$ cat src/rtl/adc_seq_pkg.sv
// rtl/adc_seq_pkg.sv - shared types, defaults and helpers for the ADC scan sequencer
// Purpose: FSM state encoding, default geometry, FIFO entry width and the
//          find-next-set-bit helper used to walk the channel mask.
// Ports:   none (package)
package adc_seq_pkg;

  typedef enum logic [2:0] {
    IDLE     = 3'd0,
    SELECT   = 3'd1,
    SETTLE   = 3'd2,
    CONVERT  = 3'd3,
    WAIT_EOC = 3'd4
  } seq_state_e;

  localparam int NCH_DEF      = 8;
  localparam int DW_DEF       = 10;
  localparam int DEPTH_DEF    = 8;
  localparam int SETTLE_W_DEF = 8;
  localparam int EOC_TMO_DEF  = 1024;
  localparam int ENTRY_W      = $clog2(NCH_DEF) + DW_DEF;

  // Index of the lowest set bit at or above 'from', or -1 when there is none.
  function automatic int find_next_set(input logic [31:0] mask, input int from);
    int r;
    r = -1;
    for (int i = 31; i >= 0; i--) begin
      if (i >= from && mask[i]) r = i;
    end
    return r;
  endfunction

endpackage

$ cat src/rtl/adc_seq_fifo.sv
// rtl/adc_seq_fifo.sv - synchronous show-ahead result FIFO
// Purpose: stores {channel, result} samples; head entry is visible on data_o.
// Ports:   clk_i/rst_ni clock and async active-low reset; push_i/data_i write;
//          pop_i read; data_o head entry (0 when empty); level_o entries held;
//          full_o/empty_o status.
module adc_seq_fifo #(
  parameter int W     = 13,
  parameter int DEPTH = 8,
  localparam int AW   = $clog2(DEPTH),
  localparam int LW   = AW + 1
) (
  input  logic          clk_i,
  input  logic          rst_ni,
  input  logic          push_i,
  input  logic [W-1:0]  data_i,
  input  logic          pop_i,
  output logic [W-1:0]  data_o,
  output logic [LW-1:0] level_o,
  output logic          full_o,
  output logic          empty_o
);

  logic [W-1:0]  mem_q [DEPTH];
  logic [AW-1:0] wr_ptr_q, rd_ptr_q;
  logic [LW-1:0] level_q;
  logic          do_push, do_pop;

  assign empty_o = (level_q == '0);
  assign full_o  = (level_q == LW'(DEPTH));
  assign level_o = level_q;
  assign data_o  = empty_o ? '0 : mem_q[rd_ptr_q];

  // A pop frees the head slot in the same cycle, so a full FIFO still takes a push.
  assign do_pop  = pop_i && !empty_o;
  assign do_push = push_i && (!full_o || do_pop);

  always_ff @(posedge clk_i or negedge rst_ni) begin
    if (!rst_ni) begin
      wr_ptr_q <= '0;
      rd_ptr_q <= '0;
      level_q  <= '0;
    end else begin
      if (do_push) wr_ptr_q <= wr_ptr_q + AW'(1);
      if (do_pop)  rd_ptr_q <= rd_ptr_q + AW'(1);
      case ({do_push, do_pop})
        2'b10:   level_q <= level_q + LW'(1);
        2'b01:   level_q <= level_q - LW'(1);
        default: level_q <= level_q;
      endcase
    end
  end

  always_ff @(posedge clk_i) begin
    if (do_push) mem_q[wr_ptr_q] <= data_i;
  end

endmodule

$ cat src/rtl/adc_scan_sequencer.sv
// rtl/adc_scan_sequencer.sv - autonomous SAR ADC channel scan controller
// Purpose: walks enabled mux channels, settles, fires SOC, captures results.
// Ports:   HCLK/HRESETn clock and async active-low reset; en/trig/cont/ch_mask/
//          settle scan control; adc_mux_sel/adc_soc/adc_eoc/adc_data ADC side;
//          fifo_rd/fifo_dout/fifo_level/fifo_empty result FIFO; err_clr/ovf/tmo
//          sticky errors; busy and scan_done status.
module adc_scan_sequencer
  import adc_seq_pkg::*;
#(
  parameter int NCH      = NCH_DEF,
  parameter int DW       = DW_DEF,
  parameter int DEPTH    = DEPTH_DEF,
  parameter int SETTLE_W = SETTLE_W_DEF,
  parameter int EOC_TMO  = EOC_TMO_DEF,
  localparam int CH_W    = $clog2(NCH),
  localparam int EW      = CH_W + DW,
  localparam int LW      = $clog2(DEPTH) + 1,
  localparam int TMO_W   = $clog2(EOC_TMO)
) (
  input  logic                HCLK,
  input  logic                HRESETn,
  input  logic                en,
  input  logic                trig,
  input  logic                cont,
  input  logic [NCH-1:0]      ch_mask,
  input  logic [SETTLE_W-1:0] settle,
  output logic [CH_W-1:0]     adc_mux_sel,
  output logic                adc_soc,
  input  logic                adc_eoc,
  input  logic [DW-1:0]       adc_data,
  input  logic                fifo_rd,
  output logic [EW-1:0]       fifo_dout,
  output logic [LW-1:0]       fifo_level,
  output logic                fifo_empty,
  input  logic                err_clr,
  output logic                ovf,
  output logic                tmo,
  output logic                busy,
  output logic                scan_done
);

  seq_state_e          state_q;
  logic [NCH-1:0]      scan_mask_q;
  logic [SETTLE_W-1:0] settle_lat_q, settle_cnt_q;
  logic [TMO_W-1:0]    tmo_cnt_q;
  logic [CH_W-1:0]     ch_q, mux_sel_q;
  logic                soc_q, done_q, ovf_q, tmo_q;

  int                  nxt_i, low_i;
  logic                push, drop, tmo_hit, fifo_full, conv_end;
  logic                start_ok, rescan_ok;

  always_comb begin
    nxt_i     = find_next_set(32'(scan_mask_q), int'(ch_q) + 1);
    low_i     = find_next_set(32'(ch_mask), 0);
    push      = (state_q == WAIT_EOC) && adc_eoc;
    tmo_hit   = (state_q == WAIT_EOC) && !adc_eoc && (tmo_cnt_q == TMO_W'(EOC_TMO - 1));
    conv_end  = push || tmo_hit;
    drop      = push && fifo_full && !fifo_rd;
    start_ok  = en && (trig || cont) && (ch_mask != '0);
    rescan_ok = cont && (ch_mask != '0);
  end

  always_ff @(posedge HCLK or negedge HRESETn) begin
    if (!HRESETn) begin
      state_q      <= IDLE;
      scan_mask_q  <= '0;
      settle_lat_q <= '0;
      settle_cnt_q <= '0;
      tmo_cnt_q    <= '0;
      ch_q         <= '0;
      mux_sel_q    <= '0;
      soc_q        <= 1'b0;
      done_q       <= 1'b0;
    end else begin
      soc_q  <= 1'b0;
      done_q <= 1'b0;
      case (state_q)
        IDLE: begin
          if (start_ok) begin
            scan_mask_q  <= ch_mask;
            settle_lat_q <= settle;
            ch_q         <= CH_W'(low_i);
            state_q      <= SELECT;
          end
        end
        SELECT: begin
          mux_sel_q    <= ch_q;
          settle_cnt_q <= settle_lat_q;
          state_q      <= SETTLE;
        end
        SETTLE: begin
          if (settle_cnt_q == '0) begin
            soc_q   <= 1'b1;
            state_q <= CONVERT;
          end else begin
            settle_cnt_q <= settle_cnt_q - SETTLE_W'(1);
          end
        end
        CONVERT: begin
          tmo_cnt_q <= '0;
          state_q   <= WAIT_EOC;
        end
        WAIT_EOC: begin
          if (conv_end) begin
            // Dropping en finishes only the conversion in flight; no done pulse.
            if (!en) begin
              state_q <= IDLE;
            end else if (nxt_i >= 0) begin
              ch_q    <= CH_W'(nxt_i);
              state_q <= SELECT;
            end else begin
              done_q <= 1'b1;
              if (rescan_ok) begin
                scan_mask_q  <= ch_mask;
                settle_lat_q <= settle;
                ch_q         <= CH_W'(low_i);
                state_q      <= SELECT;
              end else begin
                state_q <= IDLE;
              end
            end
          end else begin
            tmo_cnt_q <= tmo_cnt_q + TMO_W'(1);
          end
        end
        default: state_q <= IDLE;
      endcase
    end
  end

  // Sticky error flags: a same-cycle event beats err_clr.
  always_ff @(posedge HCLK or negedge HRESETn) begin
    if (!HRESETn) begin
      ovf_q <= 1'b0;
      tmo_q <= 1'b0;
    end else begin
      if (drop)         ovf_q <= 1'b1;
      else if (err_clr) ovf_q <= 1'b0;
      if (tmo_hit)      tmo_q <= 1'b1;
      else if (err_clr) tmo_q <= 1'b0;
    end
  end

  adc_seq_fifo #(
    .W     (EW),
    .DEPTH (DEPTH)
  ) u_fifo (
    .clk_i   (HCLK),
    .rst_ni  (HRESETn),
    .push_i  (push),
    .data_i  ({ch_q, adc_data}),
    .pop_i   (fifo_rd),
    .data_o  (fifo_dout),
    .level_o (fifo_level),
    .full_o  (fifo_full),
    .empty_o (fifo_empty)
  );

  assign adc_mux_sel = mux_sel_q;
  assign adc_soc     = soc_q;
  assign scan_done   = done_q;
  assign ovf         = ovf_q;
  assign tmo         = tmo_q;
  assign busy        = (state_q != IDLE);

endmodule

$ cat config.mk
export PLATFORM = asap7
export DESIGN_NAME = adc_scan_sequencer
export DESIGN_NICKNAME = d
export VERILOG_FILES = /design/src/rtl/adc_seq_pkg.sv /design/src/rtl/adc_seq_fifo.sv /design/src/rtl/adc_scan_sequencer.sv
export SDC_FILE = /design/constraint.sdc
export NUM_CORES = 1
export LEC_CHECK = 0
export BUFFER_PORTS_ARGS = -buffer_cell BUFx2_ASAP7_75t_R
export CAP_MARGIN = 10
export CORE_ASPECT_RATIO = 0.75
export CORE_UTILIZATION = 38
export CORNER = BC
export CTS_CLUSTER_SIZE = 28
export DETAILED_ROUTE_END_ITERATION = 8
export PLACE_DENSITY_LB_ADDON = 0.25
export SETUP_SLACK_MARGIN = 2.0
export SLEW_MARGIN = 20
export SYNTH_ARGS = -nofsm -noshare
export SYNTH_HDL_FRONTEND = slang
export SYNTH_SLANG_ARGS = --single-unit
$ cat constraint.sdc
# times in ps, capacitances in fF
create_clock -name HCLK -period 260 [get_ports HCLK]
set_input_delay 26 -clock HCLK [delete_from_list [all_inputs] [get_ports HCLK]]
set_output_delay 26 -clock HCLK [all_outputs]
set_load 1 [all_outputs]
==> impl_metrics.toml, run 1 <==
[power]
p_leak_nw = 82.32
netSwitchingFraction = 0.3367
p_sw_mw = 1.904
p_seq_frac = 0.345
powerDensity_nw_per_um2 = 40530
pwr-share-comb = 0.479
peakVddDrop_v = 0.008438
power_frac_clock = 0.176
p_int_mw = 3.749

[critical_path]
required_ps = 234
end_kind = "output pin"
crit_fanout = 7
start_kind = "register"
arrival_ps = 240
path_class = "reg2out"

[synthesis]
ys_seq_elements = 160
syn_inst = 901
synth.largest_area_cell = "DFFHQNx1"
ys_seq_area_frac = 0.4403
yosysTopAreaCellShare = 0.2590
synth-async-reset-ratio = 0.3500
synthTopCellsByCount = "147 x NAND2x1, 108 x INVx1, 106 x OA21x2"
synth_area_leaders = "DFFHQNx1 26%, DFFASRHQNx1 18%, NAND2x1 11%"
syn_area_per_cell_um2 = 0.1300
ys_types = 32
netlist_area_um2 = 117.1
synth_warnings = 1
synth-main-ff-cell = "DFFHQNx1"
synthMostInstantiatedCell = "NAND2x1"

[sta]
max_freq_mhz = 3757
fin_worst_skew_ps = 10.21
setup_ws_ps = -6.198
max_slew_margin = 0.6961
timing.final.crit_share = 1.024
maxSlewViolCount = 0
worst_slew_pin_slew_ps = 97.25
period_needed_ps = 266.2
grt_setup_unrepaired = "yes"
tns_ps = -50.31
setup_viol = 13
hold_violations = 0

[status]
violations = "negative setup slack"
status = "finished with violations"

[drt]
drt-total-wl_mm = 2.460
wl_per_cell_um = 2.030
via_per_inst = 6.984
antenna_left = 0
drc = 0
dr.pass1.iters = 4
drtIter0Drc = 187
num_vias = 8465

[die]
dieArea_um2 = 383.1
num_rows = 56
core_area_um2 = 305.4
pin_count = 60
die_w_um = 22.27
die_y_um = 17.20
initial_core_util = 0.3835

[place]
dp.cells = 1107
io_buffers = 59
hpwl_mm = 1.561
gp_congestion = 0.5373

[cells_and_area]
antenna_cells = 0
final_util = 0.4567
fin_cells = 1212
layout.nets = 1122
final_layout_size_suffix_gt1_frac = 0.3691
area_growth_pct = 19.11

[hold_path]
hold_path.class = "in2reg"

[clocking]
cts-htree-levels = 4
cts_buffers = 17
cts_tree = "done"
root_buffer = "BUFx4"
cts_sinks = 160
cts.clk_slew.worst_paths_ps = 13
clk_path_buf_depth = 2
clk_latency_ps = 69

[grt]
grt_max_degree = 27
grt_pass1_vias = 7572
grt-ovfl-total = 0
gr-usage-all-layers = 0.07803
grt_pass1_wl_mm = 3.857

[flow_run]
maxCapViolations = 0
## registers in the layout (all words and copies together) (netlist names)
signal	count
u_fifo.mem_q	104
tmo_cnt_q	10
settle_cnt_q	8
settle_lat_q	8
scan_mask_q	7
u_fifo.level_o	4
adc_mux_sel	3
ch_q	3
state_q	3
u_fifo.rd_ptr_q	3
u_fifo.wr_ptr_q	3
adc_soc	1
ovf	1
scan_done	1
tmo	1
## per-stage QoR
step / power, mW / hold WS [ps] / worst slack (ps) / cell area (um^2)
global route: 5.842 / 0.1900 / -16.81 / 139.5
floorplan: 4.115 / 9.097 / 4.373 / 119.5
CTS: 5.645 / 2.481 / -7.544 / 138.5
finish: 5.653 / 3.252 / -6.198 / 139.5
global placement: 4.504 / 34.93 / 13.02 / 126.5
detailed placement: 4.507 / 35.12 / 10.20 / 126.5
## critical path: stages, from the launching register on
cell and delay [ps]:
DFFASRHQNx1 39, BUFx3 19, BUFx6f 18, BUFx12f 16, NAND2x1 6, OA211x2 26, OR3x1 22, AND3x1 14
BUFx3 13
## power groups by stage
| stage | combinational [mW] | clock, mW | sequential [mW] |
|---|---|---|---|
| after floorplan | 2.16 | 0 | 1.95 |
| after global placement | 2.51 | 0 | 2.00 |
| after detailed placement | 2.51 | 0 | 1.99 |
| after CTS | 2.69 | 1.01 | 1.95 |
| after global routing | 2.83 | 1.03 | 1.98 |
| final | 2.71 | 0.995 | 1.95 |
## cell families (layout without fill, tap and decap cells)
kind of cell | count (synthesis) | after routing | synth area share
simple gates | 311 | 311 | 0.2376
compound gates | 251 | 251 | 0.2274
buf+inv | 166 | 310 | 0.07757
flops | 160 | 160 | 0.4403
xor+xnor | 11 | 11 | 0.01507
fa+ha+maj | 1 | 1 | 0.001743
other cells | 1 | 56 | 0.0003736
## cells in the final DEF (no fill, tap or decap), types with 13 or more instances in the layout
cell and count:
BUFx10 16, BUFx2 114, BUFx6f 13, NAND2x1 147
OR4x1 23, DFFASRHQNx1 56, OA211x2 60, AND3x1 31
DFFHQNx1 104, TIEHIx1 56, OR3x1 38, OA21x2 106
INVx1 107, BUFx3 37, AO21x1 57, NOR2x1 40
## routing by layer
metal,up-vias,wire length (um),part of all wire,global-route usage
M6,0,0,0,0
M1,3323,-,-,-
M2,4651,1124,0.46,0.2061
M5,0,65,0.026,0.02065
M3,423,1085,0.44,0.1396
M4,68,185,0.075,0.01746
M7,-,0,0,0
## cell type report
class | count | area, um^2
Clock buffer | 24 | 5.336
Clock inverter | 8 | 0.9331
Fill cell | 1579 | 165.9
Inverter | 108 | 4.753
Multi-Input combinational cell | 574 | 56.56
Sequential cell | 160 | 51.55
Tap cell | 112 | 3.266
Tie cell | 56 | 2.449
Timing Repair Buffer | 170 | 14.62
## worst paths after layout
kind | start | to | slack [ps] | cells after the start
min in group asynchronous | HRESETn | settle_lat_q[2] | 4 | 4
setup / recovery | u_fifo.rd_ptr_q[0] | fifo_dout[2] | -6 | 8
setup reg to reg | tmo_cnt_q[2] | tmo_cnt_q[5] | 11 | 7
hold / removal | settle[0] | settle_lat_q[0] | 3 | 4
hold reg to reg | settle_cnt_q[3] | settle_cnt_q[3] | 39 | 1
max in group asynchronous | HRESETn | tmo_cnt_q[7] | 185 | 5
## timing repair
action	4_1_cts	5_1_grt
pin swaps	2	3
hold buffers	51	8
gates cloned	6	1
hold endpoints to repair	138	8
setup buffers	6	1
resized for setup	28	4
setup endpoints to repair	13	28
Power figures use the tool's default switching activity.
==> run 2: changes to the inputs <==
--- a/config.mk
+++ b/config.mk
@@ -10,10 +10,12 @@
 export CORE_ASPECT_RATIO = 0.75
 export CORE_UTILIZATION = 38
 export CORNER = BC
+export CTS_CLUSTER_DIAMETER = 50
 export CTS_CLUSTER_SIZE = 28
 export DETAILED_ROUTE_END_ITERATION = 8
 export PLACE_DENSITY_LB_ADDON = 0.25
 export SETUP_SLACK_MARGIN = 2.0
+export SKIP_CTS_REPAIR_TIMING = 1
 export SLEW_MARGIN = 20
 export SYNTH_ARGS = -nofsm -noshare
 export SYNTH_HDL_FRONTEND = slang
==> run 2 against run 1 <==
Largest power group unchanged. The flow still finishes with violations (negative setup slack). Highest routed layer unchanged. Power grew 0.46%. Count of clock-buffer cells in the layout is the same. Non-clock buffer count grew 1. Utilization grew 0.17 points.
==> impl_metrics.toml, run 2 (same netlist as run 1, synthesis figures left out) <==
[status]
status = "finished with violations"
violations = "negative setup slack"

[sta]
grt_setup_unrepaired = "yes"
period_needed_ps = 265.6
hold_violations = 0
timing.final.crit_share = 1.022
setup_ws_ps = -5.633
fin_worst_skew_ps = 9.177
max_freq_mhz = 3765
setup_viol = 11
timing.hold.ws_ps = 4.288
maxSlewViolCount = 0
worst_slew_pin_slew_ps = 94.58
max_slew_margin = 0.7045

[cells_and_area]
layout.nets = 1123
largest_reg_flops = 104
final_area_um2 = 140.0
final_layout_size_suffix_gt1_frac = 0.3697
antenna_cells = 0
final_cell_mix = "147 x NAND2x1, 115 x BUFx2, 107 x INVx1"
multiInputGateArea_um2 = 56.66
final_util = 0.4584
final_common_cell = "NAND2x1"
n_fill_cell = 1573
area_growth_pct = 19.55
regMostFlops = "u_fifo.mem_q"
fin_cells = 1213
reg_top3 = "u_fifo.mem_q (104), tmo_cnt_q (10)"
register_area_um2 = 51.55

[critical_path]
cp.depth = 8
path_cells = "BUFx6f, BUFx12f, BUFx12f, NAND2x1, OA211x2, OR3x1, AND3x1, BUFx3"
start_kind = "register"
r2r-start = "ch_q[2]"
critical_path.top_delay_family = "buffers and inverters"
critPathBufInv = 4
arrival_ps = 240
cp-startpoint = "u_fifo.rd_ptr_q[0]"
r2r_cells = 8
cp-endpoint = "fifo_dout[0]"
cpMostUsedCell = "BUFx12f"
path_class = "reg2out"
end_kind = "output pin"
cp_slowest_cell = "DFFASRHQNx1"
slowest_delay_ps = 43
crit_fanout = 7
reg2reg_slack_ps = 12
r2r_end = "ch_q[0]"
required_ps = 234

[grt]
grt_max_degree = 38
gr-usage-all-layers = 0.07413
grt_pass1_vias = 7125
grt-ovfl-total = 0
grt_pass1_wl_mm = 3.654

[die]
pin_count = 60
dieArea_um2 = 383.1
initial_core_util = 0.3835
die_w_um = 22.27
num_rows = 56
core_area_um2 = 305.4
die_y_um = 17.20

[hold_path]
hold_path.class = "in2reg"
hold_depth = 4

[place]
gp_congestion = 0.5373
hpwl_mm = 1.561
place_area_um2 = 126.5
dp.cells = 1107
io_buffers = 59

[drt]
num_vias = 8470
via_per_inst = 6.983
drc = 0
drtIter0Drc = 181
drt-total-wl_mm = 2.457
wl_per_cell_um = 2.026
antenna_left = 0
dr.pass1.iters = 4

[clocking]
clk_path_buf_depth = 2
cts_sinks = 160
root_buffer = "BUFx4"
clk_latency_ps = 68
cts-htree-levels = 4
cts.clk_slew.worst_paths_ps = 14
cts_buffers = 17
cts_tree = "done"

[power]
peakVddDrop_v = 0.008601
powerDensity_nw_per_um2 = 40570
p_leak_nw = 82.84
totalPowerFinal_mw = 5.679

[flow_run]
maxCapViolations = 0
## run 2: changes by cell type in the layout (fill, tap and decap cells not counted), sizes merged
| cell | before | now |
|---|---|---|
| BUF | 194 | 195 |
## run 2: layout make-up
| class | instances | area share |
|---|---|---|
| tie cells | 56 | 0.01750 |
| inverters | 108 | 0.03395 |
| multi-input cells | 574 | 0.4047 |
| flip-flops and latches | 160 | 0.3683 |
| clock buffers | 24 | 0.03812 |
| clock inverters | 8 | 0.006666 |
| well taps | 112 | 0.02333 |
| repair buffers | 171 | 0.1074 |
## run 2: tightest hold or removal path, stage by stage
cell	delay [ps]
BUFx2	10
BUFx2	13
OR4x1	22
OA21x2	12
## run 2: how the worst min path moves through the flow
| stage | start | endpoint | slack, ps |
|---|---|---|---|
| 6_report | ch_mask[7] | scan_mask_q[7] | 4 |
| 5_1_grt | ch_mask[7] | scan_mask_q[7] | -0.1 |
| 4_1_cts | err_clr | ovf | -31 |
| 3_5_place_dp | err_clr | ovf | 35 |
| 3_3_place_gp | err_clr | ovf | 35 |
| 2_1_floorplan | HRESETn | adc_mux_sel[0] | 9 |
## run 2: routing by layer
metal / share of wire / track usage / vias to the layer above / routed length (um)
M7: 0 / 0 / - / 0
M6: 0 / 0 / 0 / 0
M5: 0.028 / 0.02086 / 0 / 68
M4: 0.069 / 0.01746 / 76 / 170
M3: 0.44 / 0.1316 / 383 / 1084
M2: 0.46 / 0.1953 / 4686 / 1133
M1: - / - / 3325 / -
## run 2: power breakdown
group | total, mW | switching (mW) | leakage [nW] | internal, mW
logic | 2.73 | 1.19 | 55.9 | 1.54
clock network | 0.994 | 0.389 | 5.71 | 0.605
registers | 1.96 | 0.334 | 21.3 | 1.62
total | 5.68 | 1.91 | 82.8 | 3.77
## run 2: metrics by stage
stage | worst slack, ps | setup TNS, ps
floorplan | 4.373 | 0
global placement | 13.02 | 0
detailed placement | 10.20 | 0
CTS | -41.24 | -406.3
global route | -14.87 | -163.8
finish | -5.633 | -42.66
==> run 3: changes to the inputs <==
--- a/config.mk
+++ b/config.mk
@@ -14,6 +14,7 @@
 export CTS_CLUSTER_SIZE = 28
 export DETAILED_ROUTE_END_ITERATION = 8
 export PLACE_DENSITY_LB_ADDON = 0.25
+export REMOVE_ABC_BUFFERS = 1
 export SETUP_SLACK_MARGIN = 2.0
 export SKIP_CTS_REPAIR_TIMING = 1
 export SLEW_MARGIN = 20
==> run 3 against run 2 <==
The run still ends with negative setup slack unresolved. Hold slack got worse by 4.0 ps. Clock skew fell by 5.5 ps. Die area stayed put. Utilization shrank 0.10 points. First-iteration DRC count up 9.9%.
==> impl_metrics.toml, run 3 (same netlist as run 1, synthesis figures left out) <==
[cells_and_area]
area_growth_pct = 19.29
antenna_cells = 0
final_layout_size_suffix_gt1_frac = 0.3627
final_cell_mix = "146 x NAND2x1, 107 x INVx1, 106 x OA21x2"
reg_top3 = "u_fifo.mem_q (104), tmo_cnt_q (10)"
final_util = 0.4574
largest_reg_flops = 104
regMostFlops = "u_fifo.mem_q"
layout.nets = 1111
final_common_cell = "NAND2x1"

[sta]
max_slew_margin = 0.4338
fin_worst_skew_ps = 3.675
setup_viol = 13
period_needed_ps = 280.2
setup_ws_ps = -20.16
timing.final.crit_share = 1.078
max_freq_mhz = 3569
hold_violations = 0
tns_ps = -176.6
grt_setup_unrepaired = "yes"
timing.hold.ws_ps = 0.2424
maxSlewViolCount = 0
worst_slew_pin_slew_ps = 181.2

[die]
pin_count = 60
num_rows = 56
die_y_um = 17.20
die_w_um = 22.27
core_area_um2 = 305.4
initial_core_util = 0.3835
dieArea_um2 = 383.1

[clocking]
clk_latency_ps = 63
cts_buffers = 17
root_buffer = "BUFx4"
cts_sinks = 160
clk_path_buf_depth = 2
cts-htree-levels = 4
cts.clk_slew.worst_paths_ps = 15
cts_tree = "done"

[critical_path]
path_cells = "BUFx24, NAND2x1, OA211x2, OR3x1, OA211x2, BUFx3"
crit_fanout = 10
cp_slowest_cell = "DFFASRHQNx1"
path_class = "reg2out"
arrival_ps = 254
end_kind = "output pin"
start_kind = "register"
slowest_delay_ps = 59
required_ps = 234
cpMostUsedCell = "OA211x2"
r2r_cells = 6

[drt]
num_vias = 8491
dr.pass1.iters = 4
drc = 0
drt-total-wl_mm = 2.474
wl_per_cell_um = 2.060
drtIter0Drc = 199
antenna_left = 0
via_per_inst = 7.070

[grt]
m2_usage = 0.2024
grt-ovfl-total = 0
grt_pass1_wl_mm = 3.659
grt.busiest_layer = "M2"
grt_pass1_vias = 7109
gr-usage-all-layers = 0.07406
grt_max_degree = 49
grtUsagem3 = 0.1257
grt_util_m4 = 0.01786

[flow_run]
maxCapViolations = 0

[status]
violations = "negative setup slack"
status = "finished with violations"

[power]
peakVddDrop_v = 0.008459
powerDensity_nw_per_um2 = 41330
p_leak_nw = 83.08

[place]
io_buffers = 59
hpwl_mm = 1.558
dp_slack_ps = 10.47
gp_congestion = 0.5412

[hold_path]
hold_path.class = "in2async"
run 3: cell types whose count changed in the layout (fill, tap and decap cells not counted), moves of 2 or more:
cell and delta:
BUFx3 +4, BUFx24 +2, BUFx4f -3, INVx3 -4
BUFx2 -12, INVx5 +2, BUFx16f +2
run 3: final timing paths:
path	startpoint	endpoint	slack (ps)
setup / recovery	u_fifo.rd_ptr_q[1]	fifo_dout[11]	-20
hold / removal	HRESETn	settle_lat_q[2]	0.2
setup reg to reg	tmo_cnt_q[2]	scan_mask_q[2]	12
hold reg to reg	tmo	tmo	38
max in group asynchronous	HRESETn	adc_mux_sel[1]	196
min in group HCLK	adc_eoc	tmo	5
run 3: area by class of cell:
type | instances | area, um^2
tie cells | 56 | 2.449
multi-input cells | 574 | 56.60
clock inverters | 7 | 0.6415
flip-flops and latches | 160 | 51.55
repair buffers | 159 | 14.61
fillers | 1598 | 165.7
well taps | 112 | 3.266
inverters | 108 | 4.782
clock buffers | 25 | 5.774
run 3: critical path, delay by kind of cell, from the launching register on:
family | cells | cell delay (ps)
buf+inv | 2 | 41
simple gates | 2 | 30
compound gates | 2 | 53
flops | 1 | 59
run 3: through the flow:
step	instance area [um^2]	power (mW)	std cells
after CTS	133.2	5.568	1139
after global routing	139.7	5.961	1201
after floorplan	115.1	4.035	898
final	139.7	5.773	1201
after global placement	126.8	4.526	1107
after detailed placement	126.8	4.531	1107
run 3: layer usage:
metal / up-vias / wire length, um
M4: 56 / 184
M6: 0 / 0
M1: 3301 / -
M2: 4738 / 1183
M3: 396 / 1052
M5: 0 / 54
M7: - / 0
run 3: power breakdown:
group          switching [mW]  total [mW]  internal, mW
registers               0.341        1.96          1.62
logic                    1.19        2.77          1.58
clock network           0.393        1.04         0.650
total                    1.92        5.77          3.85
